==> config.mk <==
export PLATFORM = asap7
export DESIGN_NAME = uart_packet_tx
export DESIGN_NICKNAME = d
export VERILOG_FILES = /design/src/rtl/uart_packet_tx.sv
export SDC_FILE = /design/constraint.sdc
export NUM_CORES = 1
export LEC_CHECK = 0
export ABC_AREA = 1
export BUFFER_PORTS_ARGS = -buffer_cell BUFx2_ASAP7_75t_R
export CAP_MARGIN = 20
export CORE_ASPECT_RATIO = 1.75
export CORE_UTILIZATION = 40
export CORNER = BC
export DETAILED_ROUTE_END_ITERATION = 10
export PLACE_DENSITY = 0.59
export SYNTH_ARGS = -nofsm -noshare
export SYNTH_HDL_FRONTEND = slang
export SYNTH_SLANG_ARGS = --single-unit
==> constraint.sdc <==
# times in ps, capacitances in fF
create_clock -name clk_in -period 400 [get_ports clk_in]
set_input_delay 40 -clock clk_in [delete_from_list [all_inputs] [get_ports clk_in]]
set_output_delay 40 -clock clk_in [all_outputs]
set_load 2 [all_outputs]
==> src/rtl/uart_packet_tx.sv <==
// uart_packet_tx: framed 8N1 packet sender (sync, 16-bit length, payload, checksum byte when UART_PKT_CHECKSUM_EN is defined)
module uart_packet_tx #(
  parameter int CLOCKS_PER_BAUD = 33,
  parameter int ADDR_WIDTH = 16,
  parameter logic [7:0] SYNC_BYTE = 8'hA5
) (
  input  logic                  clk_in,
  input  logic                  rst_in,
  input  logic                  start_i,
  input  logic [ADDR_WIDTH-1:0] len_i,
  output logic [ADDR_WIDTH-1:0] rd_addr_o,
  input  logic [7:0]            rd_data_i,
  output logic                  busy_o,
  output logic                  done_o,
  output logic                  tx_o
);
  localparam int CW = $clog2(CLOCKS_PER_BAUD);
  localparam logic [CW-1:0] BAUD_LAST = CW'(CLOCKS_PER_BAUD - 1);
  localparam logic [2:0] S_IDLE = 3'd0;
  localparam logic [2:0] S_HDR  = 3'd1;
  localparam logic [2:0] S_PAY  = 3'd2;
  localparam logic [2:0] S_DONE = 3'd4;
`ifdef UART_PKT_CHECKSUM_EN
  localparam logic [2:0] S_TRL  = 3'd3;
`else
  localparam logic [2:0] S_TRL  = S_DONE;
`endif
  logic [2:0]            r_state;
  logic [CW-1:0]         r_cnt;
  logic [3:0]            r_bit;
  logic [7:0]            r_sh;
  logic                  r_tx;
  logic [15:0]           r_len;
  logic [1:0]            r_hdr;
  logic [15:0]           r_pidx;
  logic [7:0]            r_data;
  logic [ADDR_WIDTH-1:0] r_addr;
  logic                  w_len_zero, w_last_pay, w_load_pay, w_to_tail, w_finish, w_frame_end;
  logic [7:0]            w_byte_nx, w_tail;
  logic [15:0]           w_pidx_nx;
  assign busy_o    = r_state != S_IDLE && r_state != S_DONE;
  assign done_o    = r_state == S_DONE;
  assign tx_o      = r_tx;
  assign rd_addr_o = r_addr;
  // pick the byte that follows the current frame and where the packet goes next
  always_comb begin
    w_len_zero  = r_len == 16'd0;
    w_last_pay  = r_pidx == r_len - 16'd1;
    w_frame_end = busy_o && r_bit == 4'd9 && r_cnt == BAUD_LAST;
    w_load_pay  = (r_state == S_HDR && r_hdr == 2'd2 && !w_len_zero) || (r_state == S_PAY && !w_last_pay);
    w_to_tail   = (r_state == S_HDR && r_hdr == 2'd2 && w_len_zero) || (r_state == S_PAY && w_last_pay);
`ifdef UART_PKT_CHECKSUM_EN
    w_finish    = r_state == S_TRL;
`else
    w_finish    = w_to_tail;
`endif
    w_pidx_nx   = r_state == S_HDR ? 16'd0 : r_pidx + 16'd1;
    w_byte_nx   = r_hdr == 2'd0 ? r_len[15:8] : r_hdr == 2'd1 ? r_len[7:0] : w_load_pay ? r_data : w_tail;
  end
`ifdef UART_PKT_CHECKSUM_EN
  logic [7:0] r_sum;
  // running mod-256 sum of payload bytes as they are loaded into the shifter
  always_ff @(posedge clk_in)
    if (rst_in || (r_state == S_IDLE && start_i)) r_sum <= 8'd0;
    else if (w_frame_end && w_load_pay) r_sum <= r_sum + r_data;
  assign w_tail = r_sum;
`else
  assign w_tail = 8'h00;
`endif
  // packet sequencer, bit serializer and payload prefetch
  always_ff @(posedge clk_in) begin
    if (rst_in) begin
      r_state <= S_IDLE;
      r_tx    <= 1'b1;
      r_cnt   <= '0;
      r_bit   <= 4'd0;
      r_sh    <= 8'd0;
      r_len   <= 16'd0;
      r_hdr   <= 2'd0;
      r_pidx  <= 16'd0;
      r_data  <= 8'd0;
      r_addr  <= '0;
    end else if (r_state == S_IDLE) begin
      if (start_i) begin
        r_state <= S_HDR;
        r_tx    <= 1'b0;
        r_sh    <= SYNC_BYTE;
        r_cnt   <= '0;
        r_bit   <= 4'd0;
        r_len   <= 16'(len_i);
        r_hdr   <= 2'd0;
        r_addr  <= '0;
      end
    end else if (r_state == S_DONE) begin
      r_state <= S_IDLE;
    end else begin
      if (r_bit == 4'd9 && r_cnt == '0) r_data <= rd_data_i;
      if (r_cnt != BAUD_LAST) begin
        r_cnt <= r_cnt + CW'(1);
      end else if (r_bit != 4'd9) begin
        r_cnt <= '0;
        r_tx  <= r_bit == 4'd8 ? 1'b1 : r_sh[0];
        r_sh  <= r_sh >> 1;
        r_bit <= r_bit + 4'd1;
      end else begin
        r_cnt   <= '0;
        r_bit   <= 4'd0;
        r_tx    <= w_finish;
        r_sh    <= w_byte_nx;
        r_state <= w_finish ? S_DONE : w_load_pay ? S_PAY : w_to_tail ? S_TRL : r_state;
        if (r_state == S_HDR && r_hdr != 2'd2) r_hdr <= r_hdr + 2'd1;
        if (w_load_pay) r_pidx <= w_pidx_nx;
        if (w_load_pay && w_pidx_nx + 16'd1 < r_len) r_addr <= ADDR_WIDTH'(w_pidx_nx + 16'd1);
      end
    end
  end
endmodule

==> metrics.txt, run 1 <==
outcome completed; top_reg_cell synth DFFHQNx1; WL M3 1467 um; Die ar. 322.8 sq um; Worst Tran Pin Value 164.5 ps; IR drop worst, VDD 3.080 mV; Via density 6.778; Num CTS Buffers 9; FP Rows 77; hold_ws 6.851 ps; Syn-to-layout area delta 9.172%; slew margin rel. 48.60%; syn nets 866; WL final 2430 um; M4 WL 103 um; largest net degree at the start of global routing 34; worst-case clock buffer depth 2; HP Start rd_data_i[2]; Die Ht 23.03 um; skew final 4.272 ps; post-synthesis cell area 101.1 sq um; R2R cell count 17; Core Area 249.2 sq um; max cap viols 0; hold worst-path end r_data[2]$_SDFFE_PP0P_; htree depth 3; Leak 69.62 nW; reg2reg start r_pidx[2]$_SDFFE_PP0P_; Mapped Cells 839; Final ANT Viol Nets 0; RR Endpoint rd_addr_o[8]$_SDFFE_PP0P_; wl on M2 799 um; DP HPWL 1989 um; total grt overflow 0; Die Width 14.02 um; FF-to-FF setup slack 17 ps; syn_area_per_cell 0.1205 sq um; NumNets Final 927; drt drc 0; Worst Setup Path Type register to register; commonest non-fill, non-tap cell in the layout INVx1; vias in the first global route 6,639; Critical Path RT 437 ps; initial DRC count 71; Root Buffer BUFx4; most frequent cells in the layout 109 x INVx1, 92 x NAND2x1, 84 x NOR2x1; post-CTS sizing 0; ant diodes 0; first-pass GRT wire length 3662 um; share of cells above drive strength 1 31.12%; CTS sink count 80; unique cell type count in the Yosys netlist 43; Fin. Hold Viols 0; Hold WC Path Type primary input to register; buffers added on ports 45; clk slew on worst S/H paths 19 ps; Yosys reg bits 80; initial cell density of the core 40.56%; final total power 1.373 mW; power per cell area 12,440 mW/mm^2; IO Pins 46; routed vias 7,164; final setup violating endpoints 0; unrepaired setup endpoints after global routing false; Skew-Pair Late Insertion Delay 52 ps; FILL cells 1,381; crit path max fanout 10; min Tclk post-route 383.5 ps; GRT Util Overall 9.427%; Final period util 95.87%; Worst setup EP type register; routability congestion estimate 0.6149; worst path arrival time 421 ps; CP startpoint kind register; Hold Path Stages 2; wire per inst 2.299 um; Syn. warnings 1; setup TNS 0 ps; Pre-Repair DR Iteration Count 4; async set or reset register ratio after synthesis 0%; Seq/Total Area, Yosys 23.07%; Max Fclk 2608 MHz; fin. max-slew vios 0; CTS tree built
-- per-layer routing --
metal | part of all wire, % | up-vias | global-route usage [%]
M1 | - | 2878 | -
M5 | 2.5 | 0 | 2.418
M6 | 0 | 0 | 0
M4 | 4.2 | 50 | 2.033
M7 | 0 | - | 0
M2 | 33 | 3984 | 17.12
M3 | 60 | 252 | 23.32
-- cell usage after synthesis, types with 13 or more instances --
library cell | number | share of area [%]
DFFHQNx1 | 80 | 23
AND3x1 | 23 | 2.0
BUFx2 | 26 | 1.9
NAND3x1 | 28 | 4.4
NAND2x1 | 92 | 8.0
AOI21x1 | 74 | 8.5
OA21x2 | 66 | 6.7
AO21x1 | 23 | 2.0
AND2x2 | 18 | 1.6
XOR2x2 | 22 | 3.5
NOR3x1 | 13 | 2.1
OAI21x1 | 67 | 7.7
NOR2x2 | 16 | 2.3
NOR2x1 | 84 | 7.3
INVx1 | 109 | 4.7
OA211x2 | 15 | 1.7
-- layout make-up --
type,instances,area [sq um],area share [%]
multi-input combinational,602,68.39,61.97
clock buffer,13,1.691,1.532
timing repair buffer,91,7.130,6.460
tap,154,4.491,4.069
clock inverter,1,0.1021,0.09247
sequential,80,23.33,21.14
inverter,116,5.234,4.742
-- through the flow --
| stage | cells | setup slack [ps] | instance area (sq um) | util (%) |
|---|---|---|---|---|
| after floorplan | 839 | 39.49 | 101.1 | - |
| after global placement | 1023 | 18.60 | 107.0 | 42.93 |
| after detailed placement | 1023 | 17.30 | 107.0 | 42.93 |
| after CTS | 1049 | 9.667 | 109.7 | 44.00 |
| after global routing | 1057 | 0.9464 | 110.4 | 44.28 |
| final | 1057 | 16.50 | 110.4 | 44.28 |
-- where the power goes --
| part | total, mW | switching, mW | internal (mW) | leakage, nW |
|---|---|---|---|---|
| Clock | 0.221 | 0.112 | 0.109 | 1.49 |
| Sequential | 0.403 | 0.0432 | 0.360 | 13.1 |
| Combinational | 0.749 | 0.446 | 0.303 | 55.0 |
| Total | 1.37 | 0.601 | 0.772 | 69.6 |
-- timing repair --
action,CTS,global route
setup buffers,0,4
setup endpoints to repair,0,15
endpoints found under the hold margin,12,4
hold buffers,12,4
-- critical path: stages, from the launching register on --
cell	delay, ps
DFFHQNx1	54
INVx1	26
NAND2x1	24
NOR3x2	27
NAND3x2	31
NOR2x2	28
NAND2x2	18
NOR2x2	15
AOI21x1	12
OAI21x1	14
NAND2x2	19
NOR2x1	13
NAND2x1	13
NOR2x2	13
NOR2x2	12
BUFx6f	19
NAND3x1	10
AOI21x1	9
-- cells by family after synthesis --
| group | Yosys count | synth area share [%] |
|---|---|---|
| AND/OR/NAND/NOR | 305 | 32.62 |
| flip-flops | 80 | 23.07 |
| AO/OA/AOI/OAI | 267 | 30.26 |
| buffers and inverters | 157 | 9.273 |
| XOR/XNOR | 30 | 4.774 |
-- how the worst max path moves through the flow --
stage | startpoint | endpoint | slack [ps] | cells after the start
2_1_floorplan | r_state[2]$_SDFFE_PP0P_ | rd_addr_o[10]$_SDFFE_PP0P_ | 39 | 18
3_3_place_gp | r_pidx[2]$_SDFFE_PP0P_ | rd_addr_o[8]$_SDFFE_PP0P_ | 19 | 15
3_5_place_dp | r_pidx[2]$_SDFFE_PP0P_ | rd_addr_o[8]$_SDFFE_PP0P_ | 17 | 15
4_1_cts | r_pidx[2]$_SDFFE_PP0P_ | rd_addr_o[8]$_SDFFE_PP0P_ | 10 | 16
5_1_grt | r_pidx[2]$_SDFFE_PP0P_ | rd_addr_o[8]$_SDFFE_PP0P_ | 0.9 | 17
6_report | r_pidx[2]$_SDFFE_PP0P_ | rd_addr_o[8]$_SDFFE_PP0P_ | 17 | 17
-- registers in the layout (all words and copies together) (netlist names) --
signal / cells
r_bit: 4
r_sh: 8
r_pidx: 16
r_state: 3
r_cnt: 6
rd_addr_o: 16
r_data: 8
r_hdr: 2
tx_o: 1
r_len: 16
No activity file was read; power rests on OpenSTA's default activity.
==> inputs of run 2 (changes only) <==
--- a/config.mk
+++ b/config.mk
@@ -9,6 +9,7 @@
 export BUFFER_PORTS_ARGS = -buffer_cell BUFx2_ASAP7_75t_R
 export CAP_MARGIN = 20
 export CORE_ASPECT_RATIO = 1.75
+export CORE_MARGIN = 0.75
 export CORE_UTILIZATION = 40
 export CORNER = BC
 export DETAILED_ROUTE_END_ITERATION = 10
==> metrics.txt, run 2 (synthesized netlist as in run 1, its figures left out) <==
outcome completed; worst-case clock buffer depth 2; max cap viols 0; Die Ht 22.53 um; routed vias 7,132; GRT Util Overall 9.932%; htree depth 3; slew margin rel. 63.44%; Root Buffer BUFx4; DP HPWL 1934 um; GRT Max-Usage Layer M3; Hold WC Path Type primary input to register; Logic pwr share 56.0%; Pre-Repair DR Iteration Count 3; ant diodes 0; Skew-Pair Late Insertion Delay 51 ps; NumNets Final 929; Core Area 249.2 sq um; sw frac 45.26%; WL final 2358 um; commonest non-fill, non-tap cell in the layout INVx1; skew final 3.352 ps; vias in the first global route 6,699; final setup violating endpoints 0; Worst Setup Path Type register to register; R2R cell count 19; IO Pins 46; CTS sink count 80; Net Sw Power 601.2 uW; final total power 1.328 mW; crit path max fanout 16; initial DRC count 125; Critical Path RT 437 ps; Fin. Hold Viols 0; IR drop worst, VDD 2.823 mV; min Tclk post-route 381.5 ps; Clock power frac 13.8%; Leak 69.89 nW; routability congestion estimate 0.6184; Max Fclk 2621 MHz; initial cell density of the core 40.56%; FILL cells 1,336; total grt overflow 0; most frequent cells in the layout 108 x INVx1, 92 x NAND2x1, 84 x NOR2x1; FF-to-FF setup slack 18 ps; Final ANT Viol Nets 0; worst path arrival time 419 ps; Num CTS Buffers 9; first-pass GRT wire length 3619 um; drt drc 0; Hold Path Stages 2; largest net degree at the start of global routing 34; final core utilization 44.31%; internal power 727.1 uW; buffers added on ports 45; Final period util 95.39%; GR Util M4 1.359%; Worst Tran Pin Value 117.0 ps; M2 usage 18.37%; wire per inst 2.225 um; unrepaired setup endpoints after global routing false; clk slew on worst S/H paths 20 ps; fin. max-slew vios 0; setup TNS 0 ps; Die ar. 304.5 sq um; power per cell area 12,030 mW/mm^2; FP Rows 77; CP startpoint kind register; GR Layer Usage M3 24.42%; Die Width 13.52 um; Sequential Power Share 30.2%; CTS tree built; Syn-to-layout area delta 9.230%; Via density 6.728; Worst setup EP type register; share of cells above drive strength 1 31.79%
==> run 2: metrics by stage <==
| stage | instances | worst slack (ps) | cell area [sq um] | hold slack [ps] |
|---|---|---|---|---|
| floorplan | 839 | 39.49 | 101.1 | 34.32 |
| global placement | 1024 | 16.17 | 107.1 | 36.03 |
| detailed placement | 1024 | 17.64 | 107.1 | 35.65 |
| CTS | 1048 | 11.56 | 109.2 | 0.06110 |
| global route | 1060 | 1.314 | 110.4 | 0.1496 |
| finish | 1060 | 18.46 | 110.4 | 4.468 |
==> run 2: layout make-up <==
type / count / area [sq um] / area share [%]
sequential: 80 / 23.36 / 21.15
clock inverter: 5 / 0.3937 / 0.3565
timing repair buffer: 93 / 7.377 / 6.681
inverter: 116 / 5.249 / 4.753
tap: 154 / 4.491 / 4.067
multi-input combinational: 602 / 68.53 / 62.05
clock buffer: 10 / 1.035 / 0.9374
==> run 2: worst max-delay path: stages (launching register included) <==
cell	delay, ps
DFFHQNx1	63
INVx2	19
NAND3x2	23
OAI21x1	18
AOI21x1	26
NAND2x2	15
NOR2x2	22
NAND2x1	17
NAND2x1	20
NOR2x1	15
INVx1	12
NAND3x1	8
NOR2x1	10
NAND2x1	8
NAND2x1	11
NAND2x1	9
AOI21x1	9
BUFx3	31
OAI21x1	12
AOI21x1	11
==> run 2: power by group through the flow <==
stage	Sequential (mW)	Combinational, mW	Clock (mW)
5_1_grt	0.404	0.773	0.196
3_5_place_dp	0.414	0.740	0
2_1_floorplan	0.408	0.654	0
4_1_cts	0.402	0.743	0.187
6_report	0.401	0.744	0.183
3_3_place_gp	0.414	0.739	0
==> run 2: timing repair <==
action                                  CTS  global route
endpoints found under the hold margin     9             6
endpoints found under the setup margin    0            15
setup buffers                             0             6
hold buffers                              9             6
resized for setup                         0             4
==> run 2: final timing paths <==
| kind | start | to |
|---|---|---|
| worst max register to register | r_state[0]$_SDFFE_PP0P_ | rd_addr_o[12]$_SDFFE_PP0P_ |
| worst min register to register | r_sh[1]$_SDFFE_PP0P_ | r_sh[1]$_SDFFE_PP0P_ |
| worst max-delay path | r_state[0]$_SDFFE_PP0P_ | rd_addr_o[12]$_SDFFE_PP0P_ |
| worst min-delay path | len_i[14] | r_len[14]$_SDFFE_PP0P_ |
==> run 2: layer usage <==
metal / routed length (um) / up-vias / part of all wire [%]
M1: - / 2884 / -
M2: 780 / 3973 / 33
M3: 1426 / 212 / 60
M4: 87 / 63 / 3.7
M5: 64 / 0 / 2.7
M6: 0 / 0 / 0
M7: 0 / - / 0
==> inputs of run 3 (changes only) <==
--- a/config.mk
+++ b/config.mk
@@ -8,7 +8,7 @@
 export ABC_AREA = 1
 export BUFFER_PORTS_ARGS = -buffer_cell BUFx2_ASAP7_75t_R
 export CAP_MARGIN = 20
-export CORE_ASPECT_RATIO = 1.75
+export CORE_ASPECT_RATIO = 0.7
 export CORE_MARGIN = 0.75
 export CORE_UTILIZATION = 40
 export CORNER = BC
==> metrics.txt, run 3 (synthesized netlist as in run 1, its figures left out) <==
WL final 2280 um; share of cells above drive strength 1 30.58%; commonest non-fill, non-tap cell in the layout INVx1; post-CTS sizing 0; Pre-Repair DR Iteration Count 4; IO Pins 46; Die Ht 14.80 um; Die Width 20.50 um; Leak 69.86 nW; Sequential Power Share 29.4%; Worst Setup Path Type register to register; CP startpoint kind register; GRT Util Overall 9.424%; CTS tree built; drt drc 0; placed cell areas 105.5 sq um; crit-path max cell delay 54 ps; Hold Path Stages 2; Critical Path RT 438 ps; wl on M2 1117 um; Worst setup EP type register; Hold WC Path Type primary input to register; power per cell area 12,650 mW/mm^2; Worst Tran Pin Value 109.2 ps; Num CTS Buffers 9; min Tclk post-route 384.0 ps; buffers added on ports 45; initial DRC count 120; internal power 773.6 uW; R2R cell count 17; skew final 3.629 ps; CP Cell Sequence INVx1 -> NAND2x1 -> NOR3x2 -> NAND3x2 -> NOR2x2 -> NAND2x2 -> NOR2x2 -> AOI21x1 -> OAI21x1 -> NAND2x2 -> NOR2x1 -> NAND2x1 -> NOR2x2 -> NOR2x2 -> BUFx3 -> NAND3x1 -> AOI21x1; setup TNS 0 ps; Die ar. 303.4 sq um; vias in the first global route 6,198; FF-to-FF setup slack 16 ps; M4 WL 242 um; routability congestion estimate 0.5863; wire per inst 2.294 um; DP HPWL 1838 um; Final period util 95.99%; reg2reg start r_pidx[2]$_SDFFE_PP0P_; slowest stage cell on the critical path DFFHQNx1; ant diodes 0; outcome completed; final setup violating endpoints 0; Net Sw Power 599.2 uW; WL M3 896 um; Root Buffer BUFx4; total grt overflow 0; fin. max-slew vios 0; worst-case clock buffer depth 2; slew margin rel. 65.88%; Clock power frac 16.5%; Skew-Pair Late Insertion Delay 50 ps; hold worst-path end r_len[5]$_SDFFE_PP0P_; FP Rows 49; Syn-to-layout area delta 7.326%; Final ANT Viol Nets 0; final total power 1.373 mW; max cap viols 0; worst path arrival time 422 ps; RR Endpoint rd_addr_o[11]$_SDFFE_PP0P_; CTS sink count 80; first-pass GRT wire length 3451 um; most frequent cells in the layout 109 x INVx1, 92 x NAND2x1, 84 x NOR2x1; routed vias 7,238; crit path max fanout 8; clk slew on worst S/H paths 20 ps; initial cell density of the core 40.32%; post-route cell area 108.5 sq um; Max Fclk 2604 MHz; Logic pwr share 54.1%; most frequent CP cell NOR2x2; family with the most delay on the worst path simple AND/OR/NAND/NOR gates; sw frac 43.65%; Worst Path Buf+Inv 2; HP Start len_i[5]; largest net degree at the start of global routing 36; Fin. Hold Viols 0; Via density 7.282; IR drop worst, VDD 3.006 mV; NumNets Final 919; Core Area 250.8 sq um; htree depth 3
==> run 3: cell types whose count changed in the layout (fill, tap and decap cells not counted), moves of 2 or more <==
cell / change
DFFHQNx1: +2
INVx3: -2
DFFHQNx2: -2
BUFx2: -9
BUFx3: -2
BUFx6f: +2
==> run 3: through the flow <==
| stage | cells | utilization [%] | hold slack [ps] | setup slack [ps] |
|---|---|---|---|---|
| after floorplan | 839 | - | 34.32 | 39.49 |
| after global placement | 966 | 42.05 | 35.34 | 15.18 |
| after detailed placement | 966 | 42.05 | 35.81 | 13.57 |
| after CTS | 981 | 42.82 | 1.209 | 7.583 |
| after global routing | 994 | 43.27 | 0.1425 | -0.2640 |
| final | 994 | 43.27 | 3.673 | 16.03 |
==> run 3: what timing repair did <==
item | CTS | global route
hold buffers | 0 | 5
setup buffers | 0 | 8
hold endpoints to repair | 0 | 5
endpoints found under the setup margin | 0 | 15
==> run 3: metal layers <==
| metal | track usage (%) | vias up | share of wire, % |
|---|---|---|---|
| M7 | 0 | - | 0 |
| M6 | 0 | 0 | 0.13 |
| M5 | 1.205 | 2 | 0.92 |
| M4 | 3.352 | 34 | 11 |
| M3 | 14.64 | 387 | 39 |
| M2 | 27.00 | 3952 | 49 |
| M1 | - | 2863 | - |
==> run 3: power groups by stage <==
stage               registers (mW)  logic, mW  clock network, mW
finish                       0.403      0.743              0.227
floorplan                    0.408      0.654                  0
CTS                          0.403      0.741              0.230
detailed placement           0.415      0.740                  0
global route                 0.405      0.775              0.239
global placement             0.415      0.741                  0
==> run 3: how the worst max path moves through the flow <==
| stage | start | end | slack (ps) | cells past startpoint |
|---|---|---|---|---|
| after floorplan | r_state[2]$_SDFFE_PP0P_ | rd_addr_o[10]$_SDFFE_PP0P_ | 39 | 18 |
| after global placement | r_pidx[2]$_SDFFE_PP0P_ | rd_addr_o[4]$_SDFFE_PP0P_ | 15 | 16 |
| after detailed placement | r_pidx[2]$_SDFFE_PP0P_ | rd_addr_o[6]$_SDFFE_PP0P_ | 14 | 16 |
| after CTS | r_pidx[2]$_SDFFE_PP0P_ | rd_addr_o[4]$_SDFFE_PP0P_ | 8 | 16 |
| after global routing | r_pidx[2]$_SDFFE_PP0P_ | rd_addr_o[10]$_SDFFE_PP0P_ | -0.3 | 17 |
| final | r_pidx[2]$_SDFFE_PP0P_ | rd_addr_o[11]$_SDFFE_PP0P_ | 16 | 17 |
==> run 3: final cells by class <==
type                            count  area [sq um]
Clock buffer                       12         1.662
Clock inverter                      3        0.2624
Fill cell                        1284         142.3
Inverter                          116         5.234
Multi-Input combinational cell    602         68.39
Sequential cell                    80         23.33
Tap cell                           98         2.858
Timing Repair Buffer               83         6.765
==> run 3: worst register-to-register path, stage delays in order, from the launching register on <==
cell and delay (ps):
DFFHQNx1 54, INVx1 27, NAND2x1 25, NOR3x2 27, NAND3x2 31, NOR2x2 30, NAND2x2 19, NOR2x2 15
AOI21x1 13, OAI21x1 14, NAND2x2 21, NOR2x1 13, NAND2x1 14, NOR2x2 14, NOR2x2 16, BUFx3 21
NAND3x1 9, AOI21x1 10
